File: src/rtl/mac_seq_ctrl_pkg.sv
// mac_seq_ctrl_pkg: shared widths, mode codes, state encodings and conf-field
// positions for the MAC job sequencer.
package mac_seq_ctrl_pkg;
    localparam int MAC_MIN_WIDTH  = 8;
    localparam int MAC_ACC_WIDTH  = 32;
    localparam int MAC_CONF_WIDTH = 4;
    localparam int MAC_SEQ_LEN_W  = 8;

    localparam logic [1:0] MAC_SINGLE  = 2'd0;
    localparam logic [1:0] MAC_DUAL    = 2'd1;
    localparam logic [1:0] MAC_QUAD    = 2'd2;
    localparam logic [1:0] MAC_ILLEGAL = 2'd3;

    localparam logic [2:0] MAC_SEQ_IDLE  = 3'd0;
    localparam logic [2:0] MAC_SEQ_LOAD  = 3'd1;
    localparam logic [2:0] MAC_SEQ_RUN   = 3'd2;
    localparam logic [2:0] MAC_SEQ_DRAIN = 3'd3;
    localparam logic [2:0] MAC_SEQ_ERR   = 3'd4;
    localparam logic [2:0] MAC_SEQ_DONE  = 3'd5;

    // Mode occupies conf[1:0]; the accumulate flag sits in the conf MSB.
    localparam int MAC_CONF_MODE_LSB = 0;
endpackage

File: src/rtl/mac_seq_ctrl.sv
// mac_seq_ctrl: job-level sequencer that loads the MAC, streams operand beats
// and returns the captured result over a valid/ready port.
module mac_seq_ctrl
    import mac_seq_ctrl_pkg::*;
#(
    parameter int MIN_W  = MAC_MIN_WIDTH,
    parameter int ACC_W  = MAC_ACC_WIDTH,
    parameter int CONF_W = MAC_CONF_WIDTH,
    parameter int LEN_W  = MAC_SEQ_LEN_W
) (
    input  logic                    clk,
    input  logic                    rst,
    input  logic                    job_valid,
    output logic                    job_ready,
    input  logic [1:0]              job_mode,
    input  logic                    job_acc,
    input  logic [ACC_W-1:0]        job_init,
    input  logic [LEN_W-1:0]        job_len,
    input  logic                    op_valid,
    output logic                    op_ready,
    input  logic [MIN_W-1:0]        op_a0,
    input  logic [MIN_W-1:0]        op_a1,
    input  logic [MIN_W-1:0]        op_a2,
    input  logic [MIN_W-1:0]        op_a3,
    input  logic [MIN_W-1:0]        op_b1,
    output logic                    mac_rst,
    output logic                    mac_en,
    output logic [ACC_W+CONF_W-1:0] mac_cfg,
    output logic [MIN_W-1:0]        mac_a0,
    output logic [MIN_W-1:0]        mac_a1,
    output logic [MIN_W-1:0]        mac_a2,
    output logic [MIN_W-1:0]        mac_a3,
    output logic [MIN_W-1:0]        mac_b1,
    input  logic [ACC_W-1:0]        mac_c,
    output logic                    res_valid,
    input  logic                    res_ready,
    output logic [ACC_W-1:0]        res_data,
    output logic                    res_err,
    output logic                    busy
);
    logic [2:0]        state, next;
    logic [LEN_W-1:0]  cnt;
    logic [CONF_W-1:0] conf;
    logic              fire;

    assign job_ready = state == MAC_SEQ_IDLE;
    assign op_ready  = state == MAC_SEQ_RUN;
    assign fire      = op_ready && op_valid;
    assign mac_en    = fire;
    assign mac_a0    = fire ? op_a0 : '0;
    assign mac_a1    = fire ? op_a1 : '0;
    assign mac_a2    = fire ? op_a2 : '0;
    assign mac_a3    = fire ? op_a3 : '0;
    assign mac_b1    = fire ? op_b1 : '0;

    always_comb begin
        conf = '0;
        conf[CONF_W-1] = job_acc;
        conf[MAC_CONF_MODE_LSB +: 2] = job_mode;
    end

    always_comb begin
        next = state;
        case (state)
            MAC_SEQ_IDLE:  next = job_valid ? (job_mode == MAC_ILLEGAL ? MAC_SEQ_ERR : MAC_SEQ_LOAD) : state;
            MAC_SEQ_LOAD:  next = MAC_SEQ_RUN;
            MAC_SEQ_RUN:   next = (fire && cnt == '0) ? MAC_SEQ_DRAIN : state;
            MAC_SEQ_DRAIN: next = MAC_SEQ_DONE;
            MAC_SEQ_ERR:   next = MAC_SEQ_DONE;
            MAC_SEQ_DONE:  next = res_ready ? MAC_SEQ_IDLE : state;
            default:       next = MAC_SEQ_IDLE;
        endcase
    end

    // mac_rst resets high so the MAC is held in reset while rst is asserted.
    always_ff @(posedge clk or negedge rst) begin
        if (!rst) begin
            state     <= MAC_SEQ_IDLE;
            cnt       <= '0;
            mac_cfg   <= '0;
            mac_rst   <= 1'b1;
            res_valid <= 1'b0;
            res_data  <= '0;
            res_err   <= 1'b0;
            busy      <= 1'b0;
        end else begin
            state     <= next;
            mac_rst   <= next == MAC_SEQ_LOAD;
            res_valid <= next == MAC_SEQ_DONE;
            busy      <= next != MAC_SEQ_IDLE;
            if (job_ready && job_valid) begin
                cnt     <= job_acc ? job_len : '0;
                mac_cfg <= {job_init, conf};
            end
            if (fire && cnt != '0) cnt <= cnt - LEN_W'(1);
            if (state == MAC_SEQ_DRAIN) begin
                res_data <= mac_c;
                res_err  <= 1'b0;
            end
            if (state == MAC_SEQ_ERR) begin
                res_data <= '0;
                res_err  <= 1'b1;
            end
        end
    end
endmodule

File: config.mk
export PLATFORM = ihp-sg13g2
export DESIGN_NAME = mac_seq_ctrl
export DESIGN_NICKNAME = d
export VERILOG_FILES = /design/src/rtl/mac_seq_ctrl_pkg.sv /design/src/rtl/mac_seq_ctrl.sv
export SDC_FILE = /design/constraint.sdc
export NUM_CORES = 1
export LEC_CHECK = 0
export ABC_CLOCK_PERIOD_IN_PS = 1150
export BUFFER_PORTS_ARGS = -buffer_cell sg13g2_buf_2
export CORE_MARGIN = 20
export CORE_UTILIZATION = 45
export CTS_CLUSTER_SIZE = 7
export DETAILED_ROUTE_END_ITERATION = 8
export PLACE_DENSITY = 0.87
export SYNTH_ARGS = -nofsm -noshare
export SYNTH_HDL_FRONTEND = slang
export SYNTH_SLANG_ARGS = --single-unit
File: constraint.sdc
create_clock -name clk -period 1.15 [get_ports clk]
set_clock_uncertainty 0.05 [all_clocks]
set_input_delay 0.23 -clock clk [delete_from_list [all_inputs] [get_ports clk]]
set_output_delay 0.23 -clock clk [all_outputs]
set_load 0.005 [all_outputs]
# After elaboration in Yosys (flattened, before gate mapping)
# Index checks and enable logic that the tools add are counted.
# word_totals
ff_bits,82
in_bits,120
out_inout_bits,115
elab_cells,45
# op_classes
n_addsub,1
n_eq_ne,8
mux,17
n_reduce_logical,11
# op_table
op,n
two-way mux 32 bit,2
two-way mux 8 bit,8
case mux 3 bit (5 select lines),1
two-way mux 3 bit,4
"== test 3 bit, second input constant",3
logical NOT 8 bit,1
nonzero test 8 bit,1
"subtractor 8 x 1 -> 8 bit, second input constant",1
"== test 3 x 1 -> 1 bit, second input constant",2
"== test 3 x 2 -> 1 bit, second input constant",2
logical AND 1 bit,4
nonzero test 2 bit,2
logical NOT 3 bit,1
nonzero test 3 bit,1
"== test 2 bit, second input constant",1
two-way mux 1 bit,2
OR reduction 2 bit,1

# Longest topological paths before layout
# Gate-level depths: netlist of run 1.
# depth
depth_word,6
depth_mapped,7
mapped_depth_nobuf,5

# Least setup slack after synthesis of run 1
# No wires, ideal clock.
# synth_path
path_kind,register to output
start,register state[1]
end,output mac_a3[5]
arrival_time_ns,0.781
path_slack_ns,0.089
path_stages_with_launch,7
path_buffers,2
path_cell_list,dfrbpq_1 > buf_8 > nor2b_2 > nand2_1 > inv_4 > buf_8 > and2_1
# synth_via
elab_chain_len,3
# synth_lines
element,line_no,rtl
"start, declared",mac_seq_ctrl.sv:41,"logic [2:0] state, next;"
"start signal, assigned",mac_seq_ctrl.sv:87,state <= next;
== test 3 x 2 -> 1 bit,mac_seq_ctrl.sv:47,assign op_ready = state == MAC_SEQ_RUN;
logical AND 1 bit,mac_seq_ctrl.sv:48,assign fire = op_ready && op_valid;
via mac_en,mac_seq_ctrl.sv:27,"output logic mac_en,"
two-way mux 8 bit,mac_seq_ctrl.sv:53,assign mac_a3 = fire ? op_a3 : '0;
"end, declared",mac_seq_ctrl.sv:32,"output logic [MIN_W-1:0] mac_a3,"
# The timed path passes the listed nets, and every way through them passes these cells.

# Final worst setup path of run 1
# layout_path
start,register state[0]
end,output mac_a0[7]
# layout_via
elab_chain_len,3
# layout_lines
element,line_no,rtl
== test 3 x 2 -> 1 bit,mac_seq_ctrl.sv:47,
logical AND 1 bit,mac_seq_ctrl.sv:48,
two-way mux 8 bit,mac_seq_ctrl.sv:50,assign mac_a0 = fire ? op_a0 : '0;
"end, declared",mac_seq_ctrl.sv:29,"output logic [MIN_W-1:0] mac_a0,"
# Every way passes these cells.

==> impl_metrics.json, run 1 <==
{
  "mostFrequentLayoutCells": "250 x buf_2, 81 x dfrbpq_1, 50 x nand2_1, 43 x and2_1, 38 x inv_1",
  "cp_slowest_cell": "dfrbpq_1",
  "synthMuxAreaShare_pct": 9.12,
  "crit_type": "reg2out",
  "ant_nets": 0,
  "violations": "fanout limit, setup timing",
  "cts_buffers": 17,
  "finalHoldViolCount": 0,
  "instances_no_fill": 684,
  "rsz0062_at_grt": "yes",
  "grt.total_usage_pct": 9.56,
  "drtIter0Drc": 302,
  "fin_crit_sh_pct": 125,
  "reg2reg_to": "cnt[5]",
  "avgSynthCellArea_um2": 19.6,
  "ir_worst_vdd_v": 0.0211,
  "tap_cells": 0,
  "path_delay_family": "buffers and inverters",
  "max_clock_freq_ghz": 0.697,
  "finalNetCount": 792,
  "syn_to_final_growth_pct": 49.9,
  "h-tree-depth": 4,
  "maxSlewHeadroom_pct": 88.6,
  "ys_warn_count": 1,
  "path_clk_slew_ps": 40,
  "setup_slack_ps": -284,
  "p_leak_uw": 0.387,
  "critical_path_required_ps": 870,
  "tightest_slew_ps": 286,
  "rrSetupSlack_ps": -60,
  "drc_errors": 0,
  "dp_hpwl_um": 16100,
  "yosys-top-cells-area": "dfrbpq_1 58%, mux2_1 9.1%, and2_1 5.7%, nand2_1 5.3%, o21ai_1 3.5%",
  "start_util_pct": 46.5,
  "drtPass1Iterations": 4,
  "fin_crit_ps": 1430,
  "wl_per_cell_um": 30.0,
  "synth_top_cell_area_share_pct": 57.7,
  "cap_violations": 0,
  "syn-cell-area_mm2": 0.00696,
  "clock_path_buffers": 2,
  "slew_violations": 0,
  "grt_pass1_vias": 3713,
  "endpoint_kind": "primary output",
  "netlist-cell-type-count": 34,
  "ys_seq_area_share_pct": 57.7,
  "routed-via-count": 3832,
  "synthSimpleGateAreaFrac_pct": 18.2,
  "num_rows": 32,
  "yosys.area.top_type": "dfrbpq_1",
  "whs_ps": 16.4,
  "ioPinCount": 235,
  "final_common_cell": "buf_2",
  "fin_util_pct": 69.7,
  "insertion_delay_ps": 330,
  "crit_path_end": "mac_a0[7]",
  "setup_viol": 76,
  "r2r-start": "state[1]",
  "coreArea_mm2": 0.0150,
  "antenna_found_initial": 0,
  "fanout_violations": 1,
  "crit_start": "state[0]",
  "drt-vias-per-instance": 5.60,
  "grt_max_degree": 17,
  "cpPeakStageDelay_ps": 220,
  "cts_tree": "done",
  "worstPathArrival_ps": 1150,
  "synth_comb_area_leader": "simple AND/OR/NAND/NOR gates",
  "synth_compound_area_share_pct": 6.39,
  "cts.sinks": 82,
  "status": "finished with violations",
  "syn-num-nets": 475,
  "drive_gt1_share_pct": 44.9,
  "synth-xor-area-share_pct": 0.417,
  "die_w_um": 164,
  "die_height_um": 164,
  "netlist_instances": 355,
  "cp.buffers_inverters": 4,
  "routed_wl_um": 20500,
  "worst-path-stages": 7,
  "num_antenna_cells": 0,
  "final_area_mm2": 0.0104,
  "reg2reg_depth": 9,
  "critPathLaunchType": "flip-flop",
  "hold_path_class": "in2reg",
  "dp.cells": 622,
  "power_density_mw_per_mm2": 1160,
  "grt-ovfl-total": 0,
  "gp_congestion": 0.594,
  "portBuffers": 233,
  "finalSetupTns_ps": -11430,
  "place_area_mm2": 0.00943,
  "die-area_mm2": 0.0270,
  "synth_seq_cells": 82,
  "cts_root_buf": "buf_4",
  "crit_chain": "nor2b_2 -> nand2_2 -> inv_4 -> buf_8 -> buf_1 -> and2_1 -> buf_2",
  "grt_first_pass_wirelength_um": 28300,
  "cp_max_fo": 8
}
what timing repair did:
action                                  4_1_cts  5_1_grt
setup buffers                                 7       16
endpoints found under the setup margin       43       81
hold buffers                                  4        7
gates resized for setup                       7       27
hold endpoints to repair                      4        7
pin swaps                                    34       20
registers in the layout, summed over array words and instances (netlist names):
signal     cells
res_data      32
cnt            8
res_valid      1
res_err        1
busy           1
state          3
mac_cfg       35
mac_rst        1
cells in the mapped netlist:
library cell,n
nand3_1,15
or4_1,2
nand4_1,1
nor2b_2,1
buf_1,8
tielo,1
buf_4,2
nand3b_1,4
nor2b_1,1
xor2_1,1
or3_1,3
nor3_1,2
buf_8,6
nand2_2,1
a21oi_1,13
and2_1,44
xnor2_1,1
nor4_1,4
nand2_1,51
inv_1,24
buf_16,4
a21o_1,1
nor2_1,5
inv_4,1
a22oi_1,1
dfrbpq_1,82
nor4_2,1
mux2_1,35
o21ai_1,27
nor3_2,1
or2_1,3
nand2b_1,4
buf_2,1
a221oi_1,4
kinds of logic (layout without fill, tap and decap cells):
group	count (synthesis)	in the layout
xor+xnor	2	2
mux	35	35
compound gates	46	46
buf+inv	46	375
other cells	1	1
flops	82	82
simple gates	143	143
layout make-up:
type | instances | area [um2]
flip-flops and latches | 82 | 4020
fillers | 649 | 4540
tie cells | 1 | 7.26
clock inverters | 14 | 76.2
multi-input cells | 226 | 2390
repair buffers | 319 | 3410
inverters | 25 | 142
clock buffers | 17 | 392
worst min path at each step:
stage                 start            to  slack [ps]  cells after the start
5_1_grt            mac_c[1]   res_data[1]           3                      3
3_3_place_gp    res_data[4]   res_data[4]         220                      2
2_1_floorplan   res_data[0]   res_data[0]         220                      2
4_1_cts            mac_c[8]   res_data[8]           4                      3
3_5_place_dp   res_data[26]  res_data[26]         230                      2
6_report          mac_c[16]  res_data[16]          20                      3
through the flow:
| step | worst slack (ps) | power (uW) |
|---|---|---|
| final | -284 | 12100 |
| after global routing | -361 | 12600 |
| after CTS | -233 | 11700 |
| after detailed placement | -58.0 | 9760 |
| after global placement | -45.3 | 9580 |
| after floorplan | 88.5 | 7900 |
worst reg2reg max path, delay by kind of cell, from the launching register on:
| family | cells | stage delay [ps] |
|---|---|---|
| buf+inv | 5 | 440 |
| flops | 1 | 190 |
| simple gates | 4 | 410 |
where the power goes:
group	internal [uW]	switching (uW)
combinational	2370	1670
sequential	5650	504
clock	1090	792
metal layers:
layer / track usage [%] / wire length (um)
Metal2: 25.6 / 11700
Metal5: 0 / 0
Metal3: 13.9 / 8070
Metal4: 0.0852 / 743
Note: power is estimated with default switching activity, not from simulation.
==> inputs of run 2 (changes only) <==
--- a/config.mk
+++ b/config.mk
@@ -8,10 +8,10 @@
 export ABC_CLOCK_PERIOD_IN_PS = 1150
 export BUFFER_PORTS_ARGS = -buffer_cell sg13g2_buf_2
 export CORE_MARGIN = 20
-export CORE_UTILIZATION = 45
+export CORE_UTILIZATION = 46
 export CTS_CLUSTER_SIZE = 7
 export DETAILED_ROUTE_END_ITERATION = 8
-export PLACE_DENSITY = 0.87
+export PLACE_DENSITY = 0.89
 export SYNTH_ARGS = -nofsm -noshare
 export SYNTH_HDL_FRONTEND = slang
 export SYNTH_SLANG_ARGS = --single-unit
==> run 2 against run 1 <==
The run still ends with fanout limit, setup timing unresolved. Largest power group unchanged. Global-route usage shrank 0.15 points. Wire length shrank 5.3%. Clock power is essentially flat. Setup slack gained 48 ps. Largest cell class unchanged. Sequential share of layout area grew 0.38 points. Power shrank 0.93%. Register-to-register slack is essentially flat. Non-clock buffer count shrank 2. Utilization grew 2.4 points. Fmax grew 3.5%.
==> impl_metrics.json, run 2 (synthesized netlist as in run 1, its figures left out) <==
{
  "drc_errors": 0,
  "routed_wl_um": 19400,
  "max_clock_freq_ghz": 0.722,
  "tap_cells": 0,
  "final_common_cell": "buf_2",
  "setup_slack_ps": -236,
  "endpoint_kind": "primary output",
  "min_path_cells": 3,
  "cts_buffers": 17,
  "num_antenna_cells": 0,
  "ir_worst_vdd_v": 0.0233,
  "coreArea_mm2": 0.0143,
  "start_util_pct": 48.5,
  "tightest_slew_ps": 217,
  "multi_input_area_mm2": 0.00244,
  "path_clk_slew_ps": 30,
  "fanout_violations": 1,
  "fillers": 647,
  "dp_hpwl_um": 15600,
  "finalHoldViolCount": 0,
  "grt_max_degree": 17,
  "wl_per_cell_um": 28.5,
  "insertion_delay_ps": 330,
  "reg.largest.list": "mac_cfg x35, res_data x32, cnt x8",
  "wl_metal3_um": 7630,
  "rrSetupSlack_ps": -60,
  "cap_violations": 0,
  "p_leak_uw": 0.343,
  "cts_root_buf": "buf_4",
  "pwr-share-clk_pct": 15.5,
  "hold_path_class": "in2reg",
  "portBuffers": 233,
  "drtIter0Drc": 144,
  "cts.sinks": 82,
  "sequentialPowerShare_pct": 51.4,
  "p_switching_uw": 2910,
  "fin_crit_sh_pct": 121,
  "total_power_uw": 12000,
  "gp_congestion": 0.596,
  "maxSlewHeadroom_pct": 91.3,
  "wl_metal4_um": 355,
  "ioPinCount": 235,
  "grt.total_usage_pct": 9.40,
  "routed-via-count": 3631,
  "fin_util_pct": 72.1,
  "rsz0062_at_grt": "yes",
  "critPathLaunchType": "flip-flop",
  "reg2reg_depth": 8,
  "num_rows": 31,
  "die-area_mm2": 0.0266,
  "violations": "fanout limit, setup timing",
  "grt_pass1_vias": 3634,
  "seq_area_mm2": 0.00402,
  "fin_crit_ps": 1390,
  "mostFrequentLayoutCells": "248 x buf_2, 80 x dfrbpq_1, 42 x and2_1, 41 x nand2_1, 41 x buf_1",
  "finalNetCount": 790,
  "status": "finished with violations",
  "antenna_found_initial": 0,
  "setup_viol": 76,
  "power_density_mw_per_mm2": 1160,
  "critical_path_required_ps": 870,
  "final_area_mm2": 0.0103,
  "pwr-share-comb_pct": 33.1,
  "r2r-start": "state[1]",
  "crit_path_end": "op_ready",
  "cp_max_fo": 3,
  "drive_gt1_share_pct": 45.9,
  "die_height_um": 163,
  "grt-ovfl-total": 0,
  "crit_start": "state[1]",
  "switching_share_pct": 24.3,
  "regMostFlops": "mac_cfg",
  "grt_first_pass_wirelength_um": 27300,
  "largest_reg_flops": 35,
  "slew_violations": 0,
  "reg2reg_to": "mac_cfg[13]",
  "die_w_um": 163,
  "whs_ps": 21.8,
  "place_area_mm2": 0.00931,
  "clock_path_buffers": 2,
  "cts_tree": "done",
  "crit_type": "reg2out",
  "syn_to_final_growth_pct": 48.6,
  "drtPass1Iterations": 4,
  "h-tree-depth": 4,
  "power_report.internal_total_uw": 9050,
  "ant_nets": 0,
  "drt-vias-per-instance": 5.32,
  "wl_metal2_um": 11500,
  "worstPathArrival_ps": 1110
}
==> run 2: changes by cell type in the layout (fill, tap and decap cells not counted), sizes merged <==
cell | previous run | this run
buf | 325 | 331
dlygate4sd3 | 11 | 3
==> run 2: per-layer routing <==
layer	share of wire (%)	global-route usage, %	vias up
Metal2	59	26.3	1663
Metal4	1.8	0	0
Metal3	39	12.9	78
Metal1	-	-	1890
Metal5	0	0	-
==> run 2: power by group through the flow <==
stage | clock network, uW | logic (uW) | registers, uW
after floorplan | 0 | 1810 | 6090
after global placement | 0 | 3280 | 6120
after detailed placement | 0 | 3400 | 6160
after CTS | 1890 | 3550 | 6130
after global routing | 1990 | 4270 | 6250
final | 1860 | 3960 | 6150
==> run 2: final cells by class <==
type                       instances  share of cell area (%)
sequential                        82                    38.9
timing repair buffer             317                    31.5
multi-input combinational        226                    23.6
clock buffer                      17                    3.79
inverter                          25                    1.37
clock inverter                    14                   0.737
tie                                1                  0.0702
==> run 2: through the flow <==
stage               cells  setup WS (ps)  TNS, ps
CTS                   667           -218    -8320
finish                682           -236    -9030
global route          682           -322   -15280
floorplan             355           88.5        0
detailed placement    632          -53.5     -687
global placement      632          -9.06    -68.2
==> run 2: worst min path at each step <==
stage,start,end,slack [ps]
5_1_grt,job_len[7],cnt[7],-5
6_report,mac_c[23],res_data[23],20
4_1_cts,mac_c[22],res_data[22],4
2_1_floorplan,res_data[0],res_data[0],220
3_5_place_dp,res_data[24],res_data[24],230
3_3_place_gp,res_data[21],res_data[21],220
==> run 2: what timing repair did <==
action | 4_1_cts | 5_1_grt
setup buffers | 4 | 13
endpoints found under the hold margin | 0 | 3
setup endpoints to repair | 45 | 102
resized for setup | 18 | 40
pin swaps | 27 | 15
hold buffers | 0 | 3
==> run 2: critical path, stage by stage, from the launching register on <==
cell and delay, ps:
dfrbpq_2 190, buf_1 80, buf_8 80, buf_2 80, nand2b_1 80, buf_2 110, nor2_2 70, buf_2 90
==> inputs of run 3 (changes only) <==
--- a/config.mk
+++ b/config.mk
@@ -7,7 +7,7 @@
 export LEC_CHECK = 0
 export ABC_CLOCK_PERIOD_IN_PS = 1150
 export BUFFER_PORTS_ARGS = -buffer_cell sg13g2_buf_2
-export CORE_MARGIN = 20
+export CORE_MARGIN = 22
 export CORE_UTILIZATION = 46
 export CTS_CLUSTER_SIZE = 7
 export DETAILED_ROUTE_END_ITERATION = 8
==> run 3 against run 2 <==
The flow still finishes with violations (fanout limit, setup timing). Non-clock buffer count up 1. Wire length up 5.8%. Design area down 1.4%. First-iteration DRC count up 42%. Combinational power down 2%. Fmax up 0.11%. Sequential power about the same. Register-to-register slack about the same. Critical endpoint is now mac_a1[1].
==> impl_metrics.json, run 3 (synthesized netlist as in run 1, its figures left out) <==
{
  "cts_root_buf": "buf_4",
  "grt-ovfl-total": 0,
  "power_density_mw_per_mm2": 1160,
  "num_antenna_cells": 0,
  "use_metal3_pct": 14.3,
  "hold_path_class": "in2reg",
  "path_clk_slew_ps": 40,
  "num_rows": 32,
  "crit_chain": "nor2b_2 -> nand2_2 -> inv_4 -> buf_8 -> buf_8 -> and2_1 -> buf_2",
  "crit_type": "reg2out",
  "insertion_delay_ps": 330,
  "cts.sinks": 82,
  "violations": "fanout limit, setup timing",
  "cts_hold_buf": 0,
  "finalNetCount": 791,
  "worstPathArrival_ps": 1100,
  "cts_tree": "done",
  "grt.total_usage_pct": 9.51,
  "coreArea_mm2": 0.0149,
  "place_area_mm2": 0.00938,
  "dp_slack_ps": -105,
  "drtIter0Drc": 204,
  "setup_viol": 52,
  "tap_cells": 0,
  "finalSetupTns_ps": -8550,
  "maxSlewHeadroom_pct": 91.0,
  "p_leak_uw": 0.386,
  "ant_nets": 0,
  "routed-via-count": 3695,
  "whs_ps": 25.3,
  "reg2reg_depth": 10,
  "crit_top_cell": "buf_8",
  "critical_path_required_ps": 870,
  "finalHoldViolCount": 0,
  "portBuffers": 233,
  "die_height_um": 167,
  "cpPeakStageDelay_ps": 180,
  "grt_max_degree": 17,
  "max_clock_freq_ghz": 0.722,
  "final_area_mm2": 0.0102,
  "r2r-start": "state[1]",
  "cts_buffers": 17,
  "fanout_violations": 1,
  "cp_slowest_cell": "dfrbpq_1",
  "tightest_slew_ps": 225,
  "die_w_um": 167,
  "antenna_found_initial": 0,
  "drt-vias-per-instance": 5.41,
  "reg2reg_to": "cnt[2]",
  "final_common_cell": "buf_2",
  "status": "finished with violations",
  "drc_errors": 0,
  "critPathLaunchType": "flip-flop",
  "syn_to_final_growth_pct": 46.6,
  "grt_util_metal2_pct": 24.7,
  "ioPinCount": 235,
  "clock_path_buffers": 2,
  "grt.metal4_usage_pct": 0.226,
  "fin_crit_sh_pct": 120,
  "gp_congestion": 0.657,
  "mostFrequentLayoutCells": "251 x buf_2, 81 x dfrbpq_1, 50 x nand2_1, 43 x buf_1, 42 x and2_1",
  "min_from": "mac_c[17]",
  "fin_crit_ps": 1380,
  "start_util_pct": 46.8,
  "grt_first_pass_wirelength_um": 29300,
  "die-area_mm2": 0.0279,
  "grt_pass1_vias": 3749,
  "hold_end": "res_data[17]",
  "rrSetupSlack_ps": -60,
  "regMostFlops": "mac_cfg",
  "top_usage_layer": "Metal2",
  "dp_hpwl_um": 16700,
  "cap_violations": 0,
  "h-tree-depth": 4,
  "setup_slack_ps": -234,
  "reg.largest.list": "mac_cfg x35, res_data x32, cnt x8",
  "ir_worst_vdd_v": 0.0232,
  "drtPass1Iterations": 4,
  "drive_gt1_share_pct": 44.5,
  "endpoint_kind": "primary output",
  "crit_start": "state[1]",
  "largest_reg_flops": 35,
  "routed_wl_um": 20600,
  "min_path_cells": 3,
  "wl_per_cell_um": 30.1,
  "cp_max_fo": 8,
  "rsz0062_at_grt": "yes",
  "slew_violations": 0
}
## run 3: layer usage
metal,wire length (um),vias to the layer above
Metal1,-,1892
Metal3,8780,122
Metal5,0,-
Metal4,752,0
Metal2,11000,1681
## run 3: area by class of cell
class | count | area [um2]
Multi-Input combinational cell | 226 | 2400
Fill cell | 669 | 4660
Clock buffer | 17 | 392
Sequential cell | 82 | 4020
Clock inverter | 14 | 76.2
Inverter | 25 | 142
Timing Repair Buffer | 318 | 3160
Tie cell | 1 | 7.26
## run 3: how the worst max path moves through the flow
stage / slack, ps / endpoint
floorplan: 90 / mac_a3[5]
global placement: -30 / mac_a3[0]
detailed placement: -110 / mac_a2[2]
CTS: -230 / mac_a1[1]
global route: -290 / mac_a2[2]
finish: -230 / mac_a1[1]
## run 3: timing repair
item,4_1_cts,5_1_grt
gates cloned,0,0
endpoints found under the setup margin,43,103
gates resized for setup,11,19
pin swaps,27,9
setup buffers,16,16
## run 3: report_power, final
part | internal (uW) | switching, uW | total, uW
Sequential | 5650 | 496 | 6150
Clock | 1080 | 760 | 1840
Combinational | 2220 | 1650 | 3880
Total | 8960 | 2910 | 11900
## run 3: worst max-delay path: cells and delay by family (launching register included)
family        cells  cell delay (ps)
buf+inv           4              310
simple gates      3              290
flops             1              180
## run 3: metrics by stage
step	util [%]	cells	power, uW
finish	68.6	683	11900
global route	68.6	683	12400
global placement	63.1	629	9540
detailed placement	63.1	629	9740
floorplan	-	355	7900
CTS	67.4	676	11700
